## config.mk

```make
export PLATFORM = ihp-sg13g2
export DESIGN_NAME = gcd_feeder
export DESIGN_NICKNAME = d
export VERILOG_FILES = /design/src/rtl/gcd_feeder.sv
export SDC_FILE = /design/constraint.sdc
export NUM_CORES = 1
export LEC_CHECK = 0
export BUFFER_PORTS_ARGS = -buffer_cell sg13g2_buf_2
export CORE_ASPECT_RATIO = 0.9
export CORE_MARGIN = 24
export CORE_UTILIZATION = 64
export DETAILED_ROUTE_END_ITERATION = 10
export GPL_TIMING_DRIVEN = 1
export PLACE_DENSITY = 0.95
export SLEW_MARGIN = 20
export SYNTH_ARGS = -nofsm -noshare
export SYNTH_HDL_FRONTEND = slang
export SYNTH_SLANG_ARGS = --single-unit
```

## constraint.sdc

```tcl
create_clock -name clk -period 4.8 [get_ports clk]
set_clock_uncertainty 0.15 [all_clocks]
set_input_delay 0.24 -clock clk [delete_from_list [all_inputs] [get_ports clk]]
set_output_delay 0.24 -clock clk [all_outputs]
set_load 0.05 [all_outputs]
```

## src/rtl/gcd_feeder.sv

```systemverilog
// Operand FIFO and sequencer in front of gcd_core: issues load/A/B, waits for done with a
// watchdog, bypasses pairs that contain a zero, and returns results on a valid/ready port.
module gcd_feeder #(
  parameter int unsigned W       = 8,
  parameter int unsigned DEPTH   = 4,
  parameter int unsigned TIMEOUT = 255
) (
  input  logic         clk,
  input  logic         rst,
  input  logic         in_valid,
  output logic         in_ready,
  input  logic [W-1:0] in_a,
  input  logic [W-1:0] in_b,
  output logic         out_valid,
  input  logic         out_ready,
  output logic [W-1:0] out_gcd,
  output logic         out_err,
  output logic         busy,
  output logic         core_load,
  output logic [W-1:0] core_din,
  input  logic [W-1:0] core_gcd_rslt,
  input  logic         core_done
);

  localparam int unsigned PtrW = $clog2(DEPTH);
  localparam int unsigned CntW = PtrW + 1;
  localparam int unsigned WdW  = $clog2(TIMEOUT + 1);
  localparam logic [WdW-1:0]  WdLast = WdW'(TIMEOUT - 1);
  localparam logic [CntW-1:0] Full   = CntW'(DEPTH);

  localparam logic [2:0] StIdle   = 3'd0;
  localparam logic [2:0] StLoad   = 3'd1;
  localparam logic [2:0] StOpa    = 3'd2;
  localparam logic [2:0] StOpb    = 3'd3;
  localparam logic [2:0] StWait   = 3'd4;
  localparam logic [2:0] StResult = 3'd5;

  logic [2*W-1:0]  mem_q [DEPTH];
  logic [PtrW-1:0] wr_ptr_q, rd_ptr_q;
  logic [CntW-1:0] count_q;
  logic            push, pop;
  logic [W-1:0]    rd_a, rd_b;

  logic [2:0]      state_q, state_d;
  logic [W-1:0]    a_q, a_d, b_q, b_d, gcd_q, gcd_d;
  logic            err_q, err_d;
  logic [WdW-1:0]  wd_q, wd_d;

  // in_ready depends only on the registered count, never on this cycle's pop.
  assign in_ready = (count_q != Full);
  assign push     = in_valid && in_ready;
  assign rd_a     = mem_q[rd_ptr_q][2*W-1:W];
  assign rd_b     = mem_q[rd_ptr_q][W-1:0];

  always_ff @(posedge clk) begin
    if (push) begin
      mem_q[wr_ptr_q] <= {in_a, in_b};
    end
  end

  always_ff @(posedge clk) begin
    if (rst) begin
      wr_ptr_q <= '0;
      rd_ptr_q <= '0;
      count_q  <= '0;
    end else begin
      if (push) wr_ptr_q <= wr_ptr_q + PtrW'(1);
      if (pop)  rd_ptr_q <= rd_ptr_q + PtrW'(1);
      count_q <= count_q + CntW'(push) - CntW'(pop);
    end
  end

  always_comb begin
    state_d = state_q;
    a_d     = a_q;
    b_d     = b_q;
    gcd_d   = gcd_q;
    err_d   = err_q;
    wd_d    = wd_q;
    pop     = 1'b0;
    unique case (state_q)
      StIdle: begin
        if (count_q != '0) begin
          pop = 1'b1;
          a_d = rd_a;
          b_d = rd_b;
          if (rd_a == '0 || rd_b == '0) begin
            gcd_d   = rd_a | rd_b;
            err_d   = 1'b0;
            state_d = StResult;
          end else begin
            state_d = StLoad;
          end
        end
      end
      StLoad: state_d = StOpa;
      StOpa:  state_d = StOpb;
      StOpb: begin
        wd_d    = '0;
        state_d = StWait;
      end
      StWait: begin
        if (core_done) begin
          gcd_d   = core_gcd_rslt;
          err_d   = 1'b0;
          state_d = StResult;
        end else begin
          wd_d = wd_q + WdW'(1);
          if (wd_q == WdLast) begin
            gcd_d   = '0;
            err_d   = 1'b1;
            state_d = StResult;
          end
        end
      end
      StResult: begin
        if (out_ready) begin
          err_d   = 1'b0;
          state_d = StIdle;
        end
      end
      default: state_d = StIdle;
    endcase
  end

  always_ff @(posedge clk) begin
    if (rst) begin
      state_q <= StIdle;
      a_q     <= '0;
      b_q     <= '0;
      gcd_q   <= '0;
      err_q   <= 1'b0;
      wd_q    <= '0;
    end else begin
      state_q <= state_d;
      a_q     <= a_d;
      b_q     <= b_d;
      gcd_q   <= gcd_d;
      err_q   <= err_d;
      wd_q    <= wd_d;
    end
  end

  assign out_valid = (state_q == StResult);
  assign out_gcd   = gcd_q;
  assign out_err   = err_q;
  assign busy      = (state_q != StIdle) || (count_q != '0);
  // Gated by rst so a reset landing on the LOAD cycle never pulses the core.
  assign core_load = (state_q == StLoad) && !rst;

  always_comb begin
    core_din = '0;
    if (state_q == StOpa) core_din = a_q;
    if (state_q == StOpb) core_din = b_q;
  end

endmodule
```

# Yosys cells after proc, flatten, opt, wreduce, memory -nomap -nowiden
# Memories as Yosys holds them, arrays and structs flattened. A register that Yosys moved wholly into a read port is not among the register bits.
# Index checks and enable logic that the tools add are counted.
[word_totals] wordCells=73 ram_bits=64 output_inout_bits=21 ff_bits=43 n_memories=1 inputBits=29
[memory_table] memory="mem_q" depth=4 word_bits=16 read_ports=1 rd_clocked_by_memory_dff=1 wr=1 line_no="38" source="logic [2*W-1:0] mem_q [DEPTH];"
[op_classes] n_mux=27 n_bitwise=1 n_addsub=5 eq_ne=12 reduce_logical=18
[ops] op="$mux W8" n=7
[ops] op="$pmux W8 S2" n=2
[ops] op="$pmux W3 S6" n=1
[ops] op="$logic_not A8 Y1" n=2
[ops] op="$mux W3" n=5
[ops] op="$mux W1" n=9
[ops] op="$reduce_bool A3 Y1" n=3
[ops] op="$add A8 B1 Y8 const B" n=1
[ops] op="$eq A8 B8 Y1 const B" n=1
[ops] op="$or A8 B8 Y8" n=1
[ops] op="$eq A3 B2 Y1 const B" n=2
[ops] op="$eq A3 B3 Y1 const B" n=2
[ops] op="$ne A2 B2 Y1 const B" n=3
[ops] op="$ne A3 B3 Y1 const B" n=2
[ops] op="$reduce_and A5 Y1" n=1
[ops] op="$add A2 B1 Y2 const B" n=2
[ops] op="$mux W2" n=2
[ops] op="$reduce_and A2 Y1" n=2
[ops] op="$reduce_and A4 Y1" n=1
[ops] op="$reduce_bool A2 Y1" n=2
[ops] op="$add A3 B1 Y3" n=1
[ops] op="$eq A3 B1 Y1 const B" n=1
[ops] op="$logic_not A3 Y1" n=1
[ops] op="$pmux W1 S3" n=1
[ops] op="6 further kinds" n=8

# Depth between registers and ports, before layout
# Gate-level depths: netlist (run 1).
[depth] depth_word=5 ltp_mapped=10 depth_no_buf=6

# Worst setup path before layout (run 1)
# No wires, ideal clock.
[synth_path] kind="register to output" start="reg state_q[0]" end="out core_load" path_buffers=2 arrival_time_ns=1.159 t_required_ns=4.410 setup_slack_ns=3.251 stages_incl_launch_ff=5 cell_sequence="dfrbpq_1 > buf_4 > inv_1 > buf_1 > nor4_1"
[synth_between] elab_chain_len=2
[synth_rtl] element="start: declaration" line_no="44" source="logic [2:0] state_q, state_d;"
[synth_rtl] element="start signal: assignment" line_no="128" source="state_q <= StIdle;"
[synth_rtl] element="start signal: assignment" line_no="135" source="state_q <= state_d;"
[synth_rtl] element="$eq A3 B1 Y1" line_no="149" source="assign core_load = (state_q == StLoad) && !rst;"
[synth_rtl] element="$logic_and A1 B1 Y1" line_no="149"
[synth_rtl] element="end: declaration" line_no="19" source="output logic core_load,"
# No other way between the ends.

==> summary.txt, run 1 <==
Routing
  • Routed WL per cell: 27.77 um
  • Vias: 3888
  • First DRT Iteration DRCs: 322
  • DRC violations left: 0
  • Routed wl Metal4: 960 um
  • Via-to-Cell Ratio: 5.954
  • Pre-Repair DR Iteration Count: 5
  • WL final: 18140 um
  • Metal3 wire len: 7466 um
  • Post-route ant nets: 0
  • Metal2 Routed Length: 9710 um

Power and ir drop
  • Pwr Density: 249.3 nW/um2
  • Worst VDD drop: 2.651 mV
  • Clock share of power: 0.162
  • Leakage: 281.0 nW
  • Int Pwr: 2.133 mW
  • Final Power: 2.862 mW
  • Sequential share of power: 0.576
  • Sw Pwr: 728.3 uW
  • Comb power frac: 0.261
  • Switching portion of total power: 0.2545

Placed design
  • IO buf count: 49
  • DPL Wire Length: 14450 um
  • Placed Cells: 615
  • GP Congestion: 0.5357
  • Post-Place Worst Slack: 2.540 ns

Yosys
  • Syn Area/Cell: 21.33 um2
  • Synth unique cells: 36
  • Synthesized flop and latch total: 109
  • Multiplexer share of the synthesized area: 0.1812
  • Top post-synthesis cells by area: dfrbpq_1 (55%), mux2_1 (12%), mux4_1 (6.2%)
  • Seq/Total Area, Yosys: 0.5465
  • Post-synthesis xor/xnor area fraction: 0.01634
  • Simple-gate portion of the synthesized area: 0.1289
  • Largest family of logic cells by synthesized area: multiplexers
  • Post-synth top area cell: dfrbpq_1
  • Post-synth top area share: 0.5465
  • Post-Syn Instances: 458
  • Post-synthesis compound-gate area fraction: 0.07334
  • Synth Flop Type: dfrbpq_1
  • Mapped cell area: 9771 um2
  • Warnings from Yosys: 1

STA
  • Fmax achieved: 432.8 MHz
  • Period utilization: 0.4814
  • Max Slew Vio Count: 0
  • Setup TNS: 0 ns
  • Hold_ws: 0.04247 ns
  • Post-route setup slack: 2.489 ns
  • Endpoints failing setup: 0
  • Unrepaired setup endpoints after global routing: no
  • Worst relative slew slack: 0.7932
  • Final Hold Viols: 0
  • Post-layout min period: 2.311 ns
  • Slew @ Worst Pin: 0.5185 ns
  • Pins over their fanout limit: 1

Die
  • I/O Pins: 50
  • Floorplan row count: 30
  • Placeable core area: 14750 um2
  • Die X-Extent: 178.2 um
  • Die area: 29450 um2
  • Tapcell count: 0
  • Starting density of the core: 0.6624
  • Die Span Y: 165.2 um

Finish
  • Storage cell area: 5340 um2
  • Multi-input logic area: 3906 um2
  • Non-Filler Instances: 653
  • Synthesis-to-layout area growth: 17.49%
  • Fraction of layout cells with a size suffix above 1: 0.1409
  • N_diodes: 0
  • Filler Cell Count: 579
  • Fin nets: 681

Flow run
  • Max-Cap Viols: 0

Global routing
  • Grt Metal2 use: 0.2316
  • First-pass GRT wire length: 28670 um
  • Metal3 GRT Util: 0.1258
  • Vias in the first global route: 4087
  • Largest net degree at the start of global routing: 17
  • GR peak layer: Metal2
  • GRT overflow: 0
  • Initial antenna violation count: 0
  • Total track usage: 0.08696
  • Global Route Metal4 Usage: 0.003907

CTS
  • Post-CTS Setup Inserts: 0
  • Sinks on Clock Net: 109
  • CTS tree: built
  • Clock slew at reported path FFs: 0.04 ns
  • H-tree depth: 4
  • Clock Tree Root: buf_4
  • TritonCTS Buffers: 17
  • Clock latency on the worst-skew pair: 0.34 ns
  • Max clock buf depth: 2

Outcome
  • Failing checks: max-fanout violations
  • Status: complete, but fails checks

Worst setup path
  • Critical Path Fanout Max: 7
  • Crit. End Element: register
  • Critical Path AT: 2.37 ns
  • Critical Path Source Type: register
  • Setup CP Type: register to register
  • Required time worst endpoint: 4.86 ns

Hold path
  • Hold/Removal Path Class: input pin to register
## kinds of logic after synthesis
family / after synthesis
multiplexers: 80
XOR/XNOR: 11
other: 1
buffers and inverters: 43
flip-flops: 109
AND/OR/NAND/NOR: 143
AO/OA/AOI/OAI: 71
## power groups by stage
| stage | Clock, mW | Combinational, mW | Sequential [mW] |
|---|---|---|---|
| detailed placement | 0 | 0.725 | 1.66 |
| global placement | 0 | 0.685 | 1.66 |
| finish | 0.465 | 0.747 | 1.65 |
| CTS | 0.469 | 0.740 | 1.65 |
| floorplan | 0 | 0.607 | 1.63 |
| global route | 0.501 | 0.809 | 1.67 |
## synth_stat cells, types with 2 or more instances
cell type	instances
a21oi_2	9
a221oi_1	3
nand2_1	69
nor3_2	3
mux2_1	64
nor2b_1	2
nor3_1	7
and3_1	4
xnor2_1	10
mux4_1	16
buf_1	13
dfrbpq_1	109
and2_1	2
buf_4	3
a22oi_1	2
buf_16	3
nand2_2	8
nor2_1	19
inv_1	9
a21oi_1	33
nor4_2	4
nand2b_1	14
o21ai_1	23
nand3_1	3
buf_2	11
buf_8	4
nor4_1	2
## critical path, cell delays in order, from the launching register on
cell	delay, ns
dfrbpq_1	0.27
buf_1	0.34
mux4_1	0.38
nor4_2	0.20
a221oi_1	0.17
nor2b_2	0.15
buf_1	0.17
buf_1	0.18
nand2b_1	0.12
a21oi_2	0.06
## layout by cell type (no fill, tap or decap), types with 2 or more instances in the layout
cell             n
buf_1           34
mux4_1          16
a21oi_1         33
nand3_1          3
nor4_1           2
dfrbpq_1       109
xnor2_1         10
nand2_2          8
nor2b_1          2
dlygate4sd3_1   18
tiehi          109
nand2b_1        14
and3_1           4
a21oi_2          9
nor3_2           3
and2_1           2
o21ai_1         23
buf_2           49
nor2_1          19
a22oi_1          2
buf_8           16
nor3_1           7
mux2_1          64
nor4_2           4
inv_1           12
a221oi_1         3
nand2_1         69
## final timing paths
kind / depth (start not counted) / from / end / slack (ns)
worst max register to register: 9 / register / out_gcd[6]$_SDFFE_PP0P_ / 2.49
worst max-delay path: 9 / register / out_gcd[6]$_SDFFE_PP0P_ / 2.49
worst min-delay path: 5 / core_gcd_rslt[3] / out_gcd[3]$_SDFFE_PP0P_ / 0.04
worst min register to register: 2 / b_q[3]$_SDFFE_PP0P_ / b_q[3]$_SDFFE_PP0P_ / 0.15
## routing by layer
metal,vias up,share of wire
Metal1,1983,-
Metal5,-,0
Metal4,0,0.053
Metal2,1765,0.54
Metal3,140,0.41
## state kept, by name (all words and copies together) (netlist names), named ones only
register and count:
mem_q 64, wr_ptr_q 2, out_err 1, wd_q 8
b_q 8, rd_ptr_q 2, count_q 3, a_q 8
out_gcd 8, state_q 3
## metrics by stage
step / area (um2) / util
2_1_floorplan: 10550 / -
3_3_place_gp: 10780 / 0.7306
3_5_place_dp: 10780 / 0.7306
4_1_cts: 11480 / 0.7782
5_1_grt: 11480 / 0.7782
6_report: 11480 / 0.7782
## layout make-up
class                           count  area share
Tie cell                          109     0.06891
Multi-Input combinational cell    305      0.3403
Inverter                            9    0.004267
Clock inverter                      3    0.001422
Clock buffer                       17     0.03414
Sequential cell                   109      0.4651
Timing Repair Buffer              101     0.08582
## what timing repair did
item / CTS / global route
hold buffers: 18 / 0
hold endpoints to repair: 67 / 0
resized for setup: 0 / 0
No activity file was read; power rests on OpenSTA's default activity.
==> run 2: changes to the inputs <==
Settings changed: CORE_UTILIZATION 64 to 53, PLACE_DENSITY 0.95 to 0.87.
Clock period 4.8 ns to 1.9 ns, I/O delays scaled along.
==> run 2 against run 1 <==
  * The flow still finishes with violations (max-fanout violations)
  * Largest power group unchanged
  * Highest routed layer unchanged
  * Utilization shrank 10 points
  * Hold slack gained 0.11 ns
  * Worst setup slack lost 2.4 ns
  * Critical endpoint unchanged
  * Global-route usage shrank 1.2 points
==> summary.txt, run 2 (synthesis results as in run 1) <==
Die
  • Tapcell count: 0
  • Die Span Y: 176.8 um
  • I/O Pins: 50
  • Starting density of the core: 0.5476
  • Die X-Extent: 191.1 um
  • Die area: 33790 um2
  • Floorplan row count: 33
  • Placeable core area: 17840 um2

CTS
  • Max clock buf depth: 2
  • CTS tree: built
  • H-tree depth: 4
  • Clock slew at reported path FFs: 0.03 ns
  • TritonCTS Buffers: 17
  • Sinks on Clock Net: 109
  • Clock latency on the worst-skew pair: 0.30 ns
  • Clock Tree Root: buf_8

Placed design
  • IO buf count: 49
  • DPL Wire Length: 13890 um
  • Post-Place Worst Slack: 0.1260 ns
  • Placed Cells: 616
  • GP Congestion: 0.5191

Worst setup path
  • Critical Path AT: 1.80 ns
  • Critical path's slowest cell: mux4_1
  • Critical Path Fanout Max: 8
  • Crit. End Element: register
  • Crit-path cells: buf_8 -> mux4_1 -> nor4_2 -> a221oi_1 -> nor2b_2 -> buf_2 -> nand2b_1 -> a21oi_2
  • Critical Path Source Type: register
  • Required time worst endpoint: 1.92 ns
  • Setup CP Type: register to register
  • R2R depth: 8
  • Max incr delay on CP: 0.28 ns

Hold path
  • Hold/Removal Path Class: register to register
  • Worst hold stages: 2

Global routing
  • GRT overflow: 0
  • Vias in the first global route: 4131
  • Initial antenna violation count: 0
  • First-pass GRT wire length: 28630 um
  • Total track usage: 0.07472
  • Largest net degree at the start of global routing: 17

Finish
  • Synthesis-to-layout area growth: 23.81%
  • Filler Cell Count: 767
  • Fin nets: 693
  • Max FFs per register: 64
  • N_diodes: 0
  • Fraction of layout cells with a size suffix above 1: 0.1564
  • Non-Filler Instances: 665
  • Most flop-heavy register: mem_q
  • Commonest cells after routing, fill and taps aside: dfrbpq_1 (109), tiehi (109), nand2_1 (69)

STA
  • Slew @ Worst Pin: 0.4099 ns
  • Pins over their fanout limit: 1
  • Fmax achieved: 560.9 MHz
  • Hold_ws: 0.1480 ns
  • Final Hold Viols: 0
  • Unrepaired setup endpoints after global routing: no
  • Period utilization: 0.9383
  • Worst relative slew slack: 0.8365
  • Setup TNS: 0 ns
  • Post-route setup slack: 0.1173 ns
  • Post-layout min period: 1.783 ns
  • Max Slew Vio Count: 0
  • Endpoints failing setup: 0

Routing
  • Routed WL per cell: 27.21 um
  • Vias: 3882
  • Pre-Repair DR Iteration Count: 4
  • Via-to-Cell Ratio: 5.838
  • First DRT Iteration DRCs: 240
  • DRC violations left: 0
  • WL final: 18100 um
  • Post-route ant nets: 0

Power and ir drop
  • Leakage: 453.1 nW
  • Worst VDD drop: 5.775 mV
  • Final Power: 8.008 mW
  • Pwr Density: 662.0 nW/um2

Flow run
  • Max-Cap Viols: 0

Outcome
  • Status: complete, but fails checks
  • Failing checks: max-fanout violations
[run 2: stage by stage]
stage                     utilization  instance area [um2]
final                          0.6780                12100
after global routing           0.6780                12100
after CTS                      0.6773                12090
after detailed placement       0.6088                10860
after global placement         0.6088                10860
after floorplan                     -                10550
[run 2: final timing paths]
path                        start                      end  slack, ns
max                      register  out_gcd[6]$_SDFFE_PP0P_       0.12
max reg2reg              register  out_gcd[6]$_SDFFE_PP0P_       0.12
min          out_err$_SDFFE_PP0P_     out_err$_SDFFE_PP0P_       0.15
min reg2reg  out_err$_SDFFE_PP0P_     out_err$_SDFFE_PP0P_       0.15
[run 2: repair_timing]
item / in CTS / in global routing
hold buffers: 28 / 0
endpoints found under the hold margin: 82 / 0
resized for setup: 0 / 1
setup endpoints to repair: 0 / 3
setup buffers: 0 / 1
[run 2: final cells by class]
cell class / count / area, um2 / share of cell area
clock inverters: 3 / 16.33 / 0.001350
flip-flops and latches: 109 / 5340 / 0.4414
inverters: 9 / 48.99 / 0.004050
clock buffers: 17 / 749.3 / 0.06195
repair buffers: 113 / 1245 / 0.1029
multi-input cells: 305 / 3906 / 0.3229
tie cells: 109 / 791.1 / 0.06540
[run 2: critical path: cells and delay by family (launching register included)]
kind                   cells  cell delay (ns)
AOI/OAI and AO/OA          2             0.23
DFF                        1             0.27
buffers and inverters      2             0.28
and+or+nand+nor            3             0.45
muxes                      1             0.28
[run 2: where the power goes]
group          switching [mW]  internal (mW)  total (mW)
registers               0.286           3.89        4.18
logic                    1.01          0.910        1.91
clock network           0.648           1.26        1.91
total                    1.94           6.07        8.01
[run 2: layer usage]
layer	track usage	vias to the layer above	wire length [um]
Metal1	-	1995	-
Metal2	0.1855	1782	9502
Metal3	0.1194	105	7897
Metal4	0.001462	0	697
Metal5	0	-	0
==> run 3: changes to the inputs <==
Settings changed: GPL_ROUTABILITY_DRIVEN set to 0, RECOVER_POWER set to 25.
==> run 3 against run 2 <==
  * Power decreased by 0.22%
  * Sequential power hardly changed
  * Fmax grew 0.20%
  * Clock power barely moved
  * Hold slack worse by 0.0057 ns
  * Register-to-register slack barely moved
  * First-iteration DRC count is 9.6% lower
  * Sequential cell count did not move
  * Count of clock-buffer cells in the layout did not move
  * The flow still finishes with violations (max-fanout violations)
==> summary.txt, run 3 (synthesis results as in run 1) <==
Die
  • Placeable core area: 17840 um2
  • Die Span Y: 176.8 um
  • Starting density of the core: 0.5476
  • Tapcell count: 0
  • Floorplan row count: 33
  • I/O Pins: 50
  • Die X-Extent: 191.1 um
  • Die area: 33790 um2

Finish
  • Fraction of layout cells with a size suffix above 1: 0.1398
  • Fin nets: 693
  • N_diodes: 0
  • Commonest cells after routing, fill and taps aside: dfrbpq_1 (109), tiehi (109), nand2_1 (69)
  • Max FFs per register: 64
  • Most flop-heavy register: mem_q
  • Synthesis-to-layout area growth: 23.55%

STA
  • Slew @ Worst Pin: 0.4123 ns
  • Final Hold Viols: 0
  • Post-route setup slack: 0.1209 ns
  • Worst relative slew slack: 0.8356
  • Hold_ws: 0.1423 ns
  • Period utilization: 0.9364
  • Setup TNS: 0 ns
  • Pins over their fanout limit: 1
  • Max Slew Vio Count: 0
  • Fmax achieved: 562.1 MHz
  • Endpoints failing setup: 0
  • Post-layout min period: 1.779 ns
  • Unrepaired setup endpoints after global routing: no

Routing
  • Vias: 3897
  • DRC violations left: 0
  • Pre-Repair DR Iteration Count: 4
  • WL final: 18120 um
  • First DRT Iteration DRCs: 217
  • Post-route ant nets: 0
  • Routed WL per cell: 27.24 um
  • Via-to-Cell Ratio: 5.860

Power and ir drop
  • Worst VDD drop: 5.776 mV
  • Pwr Density: 661.9 nW/um2
  • Final Power: 7.990 mW
  • Leakage: 453.8 nW

CTS
  • TritonCTS Buffers: 17
  • Clock Tree Root: buf_8
  • Sinks on Clock Net: 109
  • H-tree depth: 4
  • Clock slew at reported path FFs: 0.03 ns
  • CTS tree: built
  • Clock latency on the worst-skew pair: 0.30 ns
  • Max clock buf depth: 2

Global routing
  • First-pass GRT wire length: 28630 um
  • Vias in the first global route: 4131
  • Initial antenna violation count: 0
  • Largest net degree at the start of global routing: 17
  • Total track usage: 0.07472
  • GRT overflow: 0

Worst setup path
  • Critical Path AT: 1.80 ns
  • Required time worst endpoint: 1.92 ns
  • Critical Path Source Type: register
  • Critical Path Fanout Max: 7
  • Crit. End Element: register
  • Setup CP Type: register to register

Placed design
  • IO buf count: 49
  • DPL Wire Length: 13890 um
  • Post-Place Worst Slack: 0.1260 ns

Outcome
  • Status: complete, but fails checks
  • Failing checks: max-fanout violations

Flow run
  • Max-Cap Viols: 0

Hold path
  • Hold/Removal Path Class: register to register
==> run 3: cell types whose count changed in the layout (fill, tap and decap cells not counted) <==
cell	previous run	this run
nor3_2	3	2
buf_2	55	45
buf_1	24	34
nor3_1	7	8
==> run 3: path summary, 6_finish.rpt <==
kind              cells past startpoint                 endpoint                  from  slack (ns)
hold / removal                        2     out_err$_SDFFE_PP0P_  out_err$_SDFFE_PP0P_        0.14
hold reg to reg                       2     out_err$_SDFFE_PP0P_  out_err$_SDFFE_PP0P_        0.14
setup reg to reg                      8  out_gcd[6]$_SDFFE_PP0P_              register        0.12
setup / recovery                      8  out_gcd[6]$_SDFFE_PP0P_              register        0.12
==> run 3: stage by stage <==
stage | instance area [um2] | cells | utilization
6_report | 12070 | 665 | 0.6765
5_1_grt | 12070 | 665 | 0.6765
4_1_cts | 12090 | 664 | 0.6773
3_5_place_dp | 10860 | 616 | 0.6088
3_3_place_gp | 10860 | 616 | 0.6088
2_1_floorplan | 10550 | 566 | -
==> run 3: final cells by class <==
class | instances | area, um2
fill | 771 | 5772
sequential | 109 | 5340
multi-input combinational | 305 | 3899
inverter | 9 | 48.99
clock inverter | 3 | 16.33
tie | 109 | 791.1
clock buffer | 17 | 749.3
timing repair buffer | 113 | 1227
==> run 3: layer usage <==
layer	GRT usage	wire length (um)	vias to the layer above
Metal2	0.1855	9564	1801
Metal3	0.1194	7921	98
Metal5	0	0	-
Metal4	0.001462	631	0
Metal1	-	-	1998
==> run 3: timing repair <==
item	4_1_cts	5_1_grt
endpoints found under the setup margin	0	3
hold buffers	28	0
setup buffers	0	1
gates resized for setup	0	1
endpoints found under the hold margin	82	0
==> run 3: where the power goes <==
part | total [mW] | switching [mW] | internal, mW
clock network | 1.91 | 0.644 | 1.26
registers | 4.18 | 0.284 | 3.89
logic | 1.90 | 1.00 | 0.898
==> run 3: worst max-delay path: stages (launching register included) <==
cell	delay, ns
dfrbpq_1	0.27
buf_8	0.14
mux4_1	0.28
nor4_2	0.21
a221oi_1	0.16
nor2b_2	0.16
buf_2	0.13
nand2b_1	0.09
a21oi_2	0.06
